--- src/rtl/branch_stall_ctrl.sv ---
// ID-stage hazard sequencer: load-use / ALU->branch / load->branch stalls,
// branch-comparator forwarding selects, and a saturating stall-cycle counter.
module branch_stall_ctrl #(
  parameter int CNT_W = 16
) (
  input  logic             clk,
  input  logic             rst_n,
  input  logic             flush,
  input  logic             branch,
  input  logic [4:0]       IF_IDrs1,
  input  logic [4:0]       IF_IDrs2,
  input  logic [4:0]       ID_EXrd,
  input  logic             ID_EXregWrite,
  input  logic             ID_EXmemRead,
  input  logic [4:0]       EX_MEMrd,
  input  logic             EX_MEMregWrite,
  input  logic             EX_MEMmemRead,
  input  logic [4:0]       MEM_WBrd,
  input  logic             MEM_WBregWrite,
  output logic             PCwrite,
  output logic             IF_IDwrite,
  output logic             bubble,
  output logic [1:0]       rs1_MUX,
  output logic [1:0]       rs2_MUX,
  output logic             busy,
  output logic [CNT_W-1:0] stall_cnt
);

  typedef enum logic {S_IDLE, S_HOLD2} state_e;

  state_e           state_q, state_d;
  logic [CNT_W-1:0] cnt_q, cnt_d;

  logic mId1, mId2, mEm1, mEm2, mWb1, mWb2;
  logic [1:0] need1, need2, needMax, fwd1, fwd2;
  logic stall;

  function automatic logic regMatch(input logic we, input logic [4:0] rd,
                                    input logic [4:0] r);
    return we && (rd != 5'd0) && (rd == r);
  endfunction

  // A producer in ID/EX shadows EX/MEM for the same source, so EX/MEM loads
  // only cost a stall when ID/EX does not also match.
  function automatic logic [1:0] stallNeed(input logic br, input logic mId,
                                           input logic idLoad, input logic mEm,
                                           input logic emLoad);
    logic [1:0] n;
    n = 2'd0;
    if (!br && mId && idLoad)        n = 2'd1;
    else if (br && mId && !idLoad)   n = 2'd1;
    else if (br && mId && idLoad)    n = 2'd2;
    else if (br && mEm && emLoad)    n = 2'd1;
    return n;
  endfunction

  function automatic logic [1:0] fwdSel(input logic mEm, input logic emLoad,
                                        input logic mWb);
    logic [1:0] s;
    s = 2'b00;
    if (mEm && !emLoad) s = 2'b01;
    else if (mWb)       s = 2'b10;
    return s;
  endfunction

  assign mId1 = regMatch(ID_EXregWrite, ID_EXrd, IF_IDrs1);
  assign mId2 = regMatch(ID_EXregWrite, ID_EXrd, IF_IDrs2);
  assign mEm1 = regMatch(EX_MEMregWrite, EX_MEMrd, IF_IDrs1);
  assign mEm2 = regMatch(EX_MEMregWrite, EX_MEMrd, IF_IDrs2);
  assign mWb1 = regMatch(MEM_WBregWrite, MEM_WBrd, IF_IDrs1);
  assign mWb2 = regMatch(MEM_WBregWrite, MEM_WBrd, IF_IDrs2);

  always_ff @(posedge clk or negedge rst_n) begin
    if (!rst_n) begin
      state_q <= S_IDLE;
      cnt_q   <= '0;
    end else begin
      state_q <= state_d;
      cnt_q   <= cnt_d;
    end
  end

  // Outputs are gated by rst_n so they show reset values while reset is held.
  always_comb begin
    state_d    = state_q;
    cnt_d      = cnt_q;
    stall      = 1'b0;
    need1      = stallNeed(branch, mId1, ID_EXmemRead, mEm1, EX_MEMmemRead);
    need2      = stallNeed(branch, mId2, ID_EXmemRead, mEm2, EX_MEMmemRead);
    needMax    = (need1 > need2) ? need1 : need2;
    fwd1       = fwdSel(mEm1, EX_MEMmemRead, mWb1);
    fwd2       = fwdSel(mEm2, EX_MEMmemRead, mWb2);
    PCwrite    = 1'b1;
    IF_IDwrite = 1'b1;
    bubble     = 1'b0;
    rs1_MUX    = 2'b00;
    rs2_MUX    = 2'b00;
    busy       = 1'b0;

    if (!rst_n || flush) begin
      state_d = S_IDLE;
    end else if (state_q == S_HOLD2) begin
      stall   = 1'b1;
      state_d = S_IDLE;
    end else begin
      stall = (needMax != 2'd0);
      if (needMax == 2'd2) state_d = S_HOLD2;
    end

    if (stall && (cnt_q != '1)) cnt_d = cnt_q + {{(CNT_W-1){1'b0}}, 1'b1};

    PCwrite    = !stall;
    IF_IDwrite = !stall;
    bubble     = stall;
    busy       = rst_n && (state_q == S_HOLD2);
    if (rst_n && branch && !stall) begin
      rs1_MUX = fwd1;
      rs2_MUX = fwd2;
    end
  end

  assign stall_cnt = cnt_q;

endmodule

--- config.mk ---
export PLATFORM = ihp-sg13g2
export DESIGN_NAME = branch_stall_ctrl
export DESIGN_NICKNAME = d
export VERILOG_FILES = /design/src/rtl/branch_stall_ctrl.sv
export SDC_FILE = /design/constraint.sdc
export NUM_CORES = 1
export LEC_CHECK = 0
export BUFFER_PORTS_ARGS = -buffer_cell sg13g2_buf_2
export CAP_MARGIN = 10
export CELL_PAD_IN_SITES_DETAIL_PLACEMENT = 0
export CELL_PAD_IN_SITES_GLOBAL_PLACEMENT = 1
export CORE_MARGIN = 25
export CORE_UTILIZATION = 41
export DETAILED_ROUTE_END_ITERATION = 10
export GPL_ROUTABILITY_DRIVEN = 1
export PLACE_DENSITY_LB_ADDON = 0.1
export RECOVER_POWER = 100
export SYNTH_ARGS = -nofsm -noshare
export SYNTH_HDL_FRONTEND = slang
export SYNTH_SLANG_ARGS = --single-unit
--- constraint.sdc ---
create_clock -name clk -period 4 [get_ports clk]
set_input_delay 0.8 -clock clk [delete_from_list [all_inputs] [get_ports clk]]
set_output_delay 0.8 -clock clk [all_outputs]
set_load 0.005 [all_outputs]
==> flow_summary.yaml <==
clock_tree:
  numCtsBuffers: 5
  clock_sinks: 17
  cts_resized: 0
  insertion_delay_ns: 0.19
  path_clk_slew_ns: 0.04
  cts_hold_buffers: 0
  h-tree-depth: 2
  cts_tree: "built"
  root_buffer: "buf_4"
  clock_path_buffers: 2
  cts_setup_buffers: 0
logic_synthesis:
  synth_flop_cell: "dfrbpq_1"
  synth.most_common_cell: "xor2_1"
  synth_commonest_cells: "38 x xor2_1, 21 x nor3_1, 17 x dfrbpq_1"
  synthTopCellsByArea: "dfrbpq_1 36%, xor2_1 24%, nor3_1 8.3%"
  synthesis.nets: 181
  yosysSeqAreaShare_pct: 36.5
  synth-seq-cells: 17
  yosysTopAreaCellShare_pct: 36.5
  synth_cell_types: 23
  syn_area_um2: 2280
  yosys.area.top_type: "dfrbpq_1"
  syn_area_per_cell_um2: 15.5
  netlist_instances: 147
  yosysWarningCount: 1
floorplan:
  chipWidth_um: 125
  core-area_um2: 5310
  start_util_pct: 43.0
  die_area_um2: 15500
  rows: 19
  dieHeight_um: 125
  boundaryPins: 58
  taps: 0
setup_path:
  end_kind: "output port"
  path_cells: "buf_1 > xor2_1 > nor3_1 > a22oi_1 > nor2_1 > o21ai_1 > inv_1 > nor3_1 > buf_2"
  required_ns: 3.20
  start_kind: "input pin"
  cp.arrival_ns: 2.00
  slowest_delay_ns: 0.28
  worstPathMaxFanout: 8
  reg2reg_from: "stall_cnt[1]"
  cp_common_cell: "nor3_1"
  crit_family: "compound AO/OA/AOI/OAI gates"
  worst-setup-path-type: "input pin to output port"
  cp-startpoint: "IF_IDrs1[0]"
  cp_num_cells: 9
  critPathBufInv: 3
  crit_slowest_cell: "o21ai_1"
  rr_worst_depth: 8
  rrSetupSlack_ns: 2.14
drt:
  drt-initial-drc-count: 77
  ant_nets: 0
  vias: 1191
  route.detailed.drc: 0
  wl_um: 5630
  drt-pass1-iter-count: 4
  avgRoutedWirePerCell_um: 26.4
  vias_per_cell: 5.59
timing:
  fin_setup_tns_ns: 0
  fin_hold_ws_ns: 0.285
  tightest_slew_ns: 0.325
  slew_headroom_pct: 87.0
  max_freq_mhz: 357
  setup_viol: 0
  finalCritPeriodShare_pct: 70.1
  drv_fanout: 0
  fin_skew_ns: 0.00532
  hold_viol_final: 0
  rsz0062_at_grt: "no"
  period_minus_slack_ns: 2.80
  drv_slew: 0
placed_design:
  routabilityCongestion: 0.559
  dp_hpwl_um: 4800
  placed_cells: 205
  io_buffers: 57
worst_hold_path:
  hp-class: "flip-flop to flip-flop"
  holdCritStartpoint: "stall_cnt[9]"
  whs_path_depth: 1
run:
  cap_violations: 0
pwr:
  p_total_uw: 423
  p_leak_uw: 0.165
  p_per_area_nw_per_um2: 151
  ir_drop_v: 0.000847
global_routing:
  grt_antenna_before_repair: 0
  overflow: 0
  grt_max_degree: 9
  grt_pass1_vias: 1235
  grt_pass1_wl_um: 8370
  grt_usage_pct: 4.99
cells_and_area:
  nNetsFinal: 246
  final_layout_size_suffix_gt1_share_pct: 18.3
  finish.utilization_pct: 52.9
  synthToLayoutAreaGrowth_pct: 23.1
  n_fill_cell: 327
  insertedDiodeCount: 0
  layout.cells.non_filler: 213
status:
  status: "complete, no violations"
## layout make-up
class | instances | area [um2] | share of cell area (%)
Sequential cell | 17 | 833 | 29.6
Timing Repair Buffer | 62 | 508 | 18.1
Clock inverter | 3 | 16.3 | 0.581
Inverter | 7 | 38.1 | 1.36
Multi-Input combinational cell | 119 | 1340 | 47.8
Clock buffer | 5 | 72.6 | 2.58
## sequential cells by signal (all words and copies together), names as in the netlist
signal / flops
stall_cnt: 16
state_q: 1
## power breakdown
group	switching [uW]	internal, uW
Combinational	33.5	35.0
Sequential	13.9	252
Clock	40.9	48.1
## per-layer routing
layer | track usage [%] | vias to the layer above | routed length (um)
Metal3 | 8.07 | 20 | 2650
Metal5 | 0 | - | 0
Metal1 | - | 646 | -
Metal2 | 12.2 | 525 | 2860
Metal4 | 0.178 | 0 | 119
## cells by family (layout without fill, tap and decap cells)
group,count (synthesis),after routing,synth area share [%]
flip-flops,17,17,36.5
XOR/XNOR,44,44,28.0
AO/OA/AOI/OAI,6,6,2.54
buffers and inverters,11,77,4.69
AND/OR/NAND/NOR,69,69,28.3
## final timing paths
check                           endpoint
max                           rs1_MUX[0]
min                         stall_cnt[9]
max reg2reg                 stall_cnt[7]
min reg2reg                 stall_cnt[9]
max in group asynchronous   stall_cnt[4]
min in group asynchronous  stall_cnt[14]
## worst register-to-register path: stages, from the launching register on
cell and delay [ns]:
dfrbpq_1 0.24, nand4_1 0.25, nor2_2 0.16, and3_1 0.20
nand4_1 0.24, nor3_2 0.24, buf_1 0.21, nor3_1 0.08
xor2_1 0.11
## stage by stage
step,setup slack (ns),cell area (um2)
after floorplan,1.56,2280
after global placement,1.29,2770
after detailed placement,1.25,2770
after CTS,1.25,2860
after global routing,1.09,2810
final,1.20,2810
## layout by cell type, fill, tap and decap left out
cell type  instances
xor2_1            38
buf_2             32
buf_1             30
nor3_1            21
dfrbpq_1          17
nor2_1            10
inv_1             10
nand4_1            7
nand2_1            7
nand3_1            6
xnor2_1            6
nor4_1             5
buf_4              5
o21ai_1            4
nand2b_1           4
a22oi_1            2
or4_1              2
and2_1             2
nor2_2             1
and4_1             1
and3_1             1
nor3_2             1
or2_1              1
No activity file was read; power rests on OpenSTA's default activity.
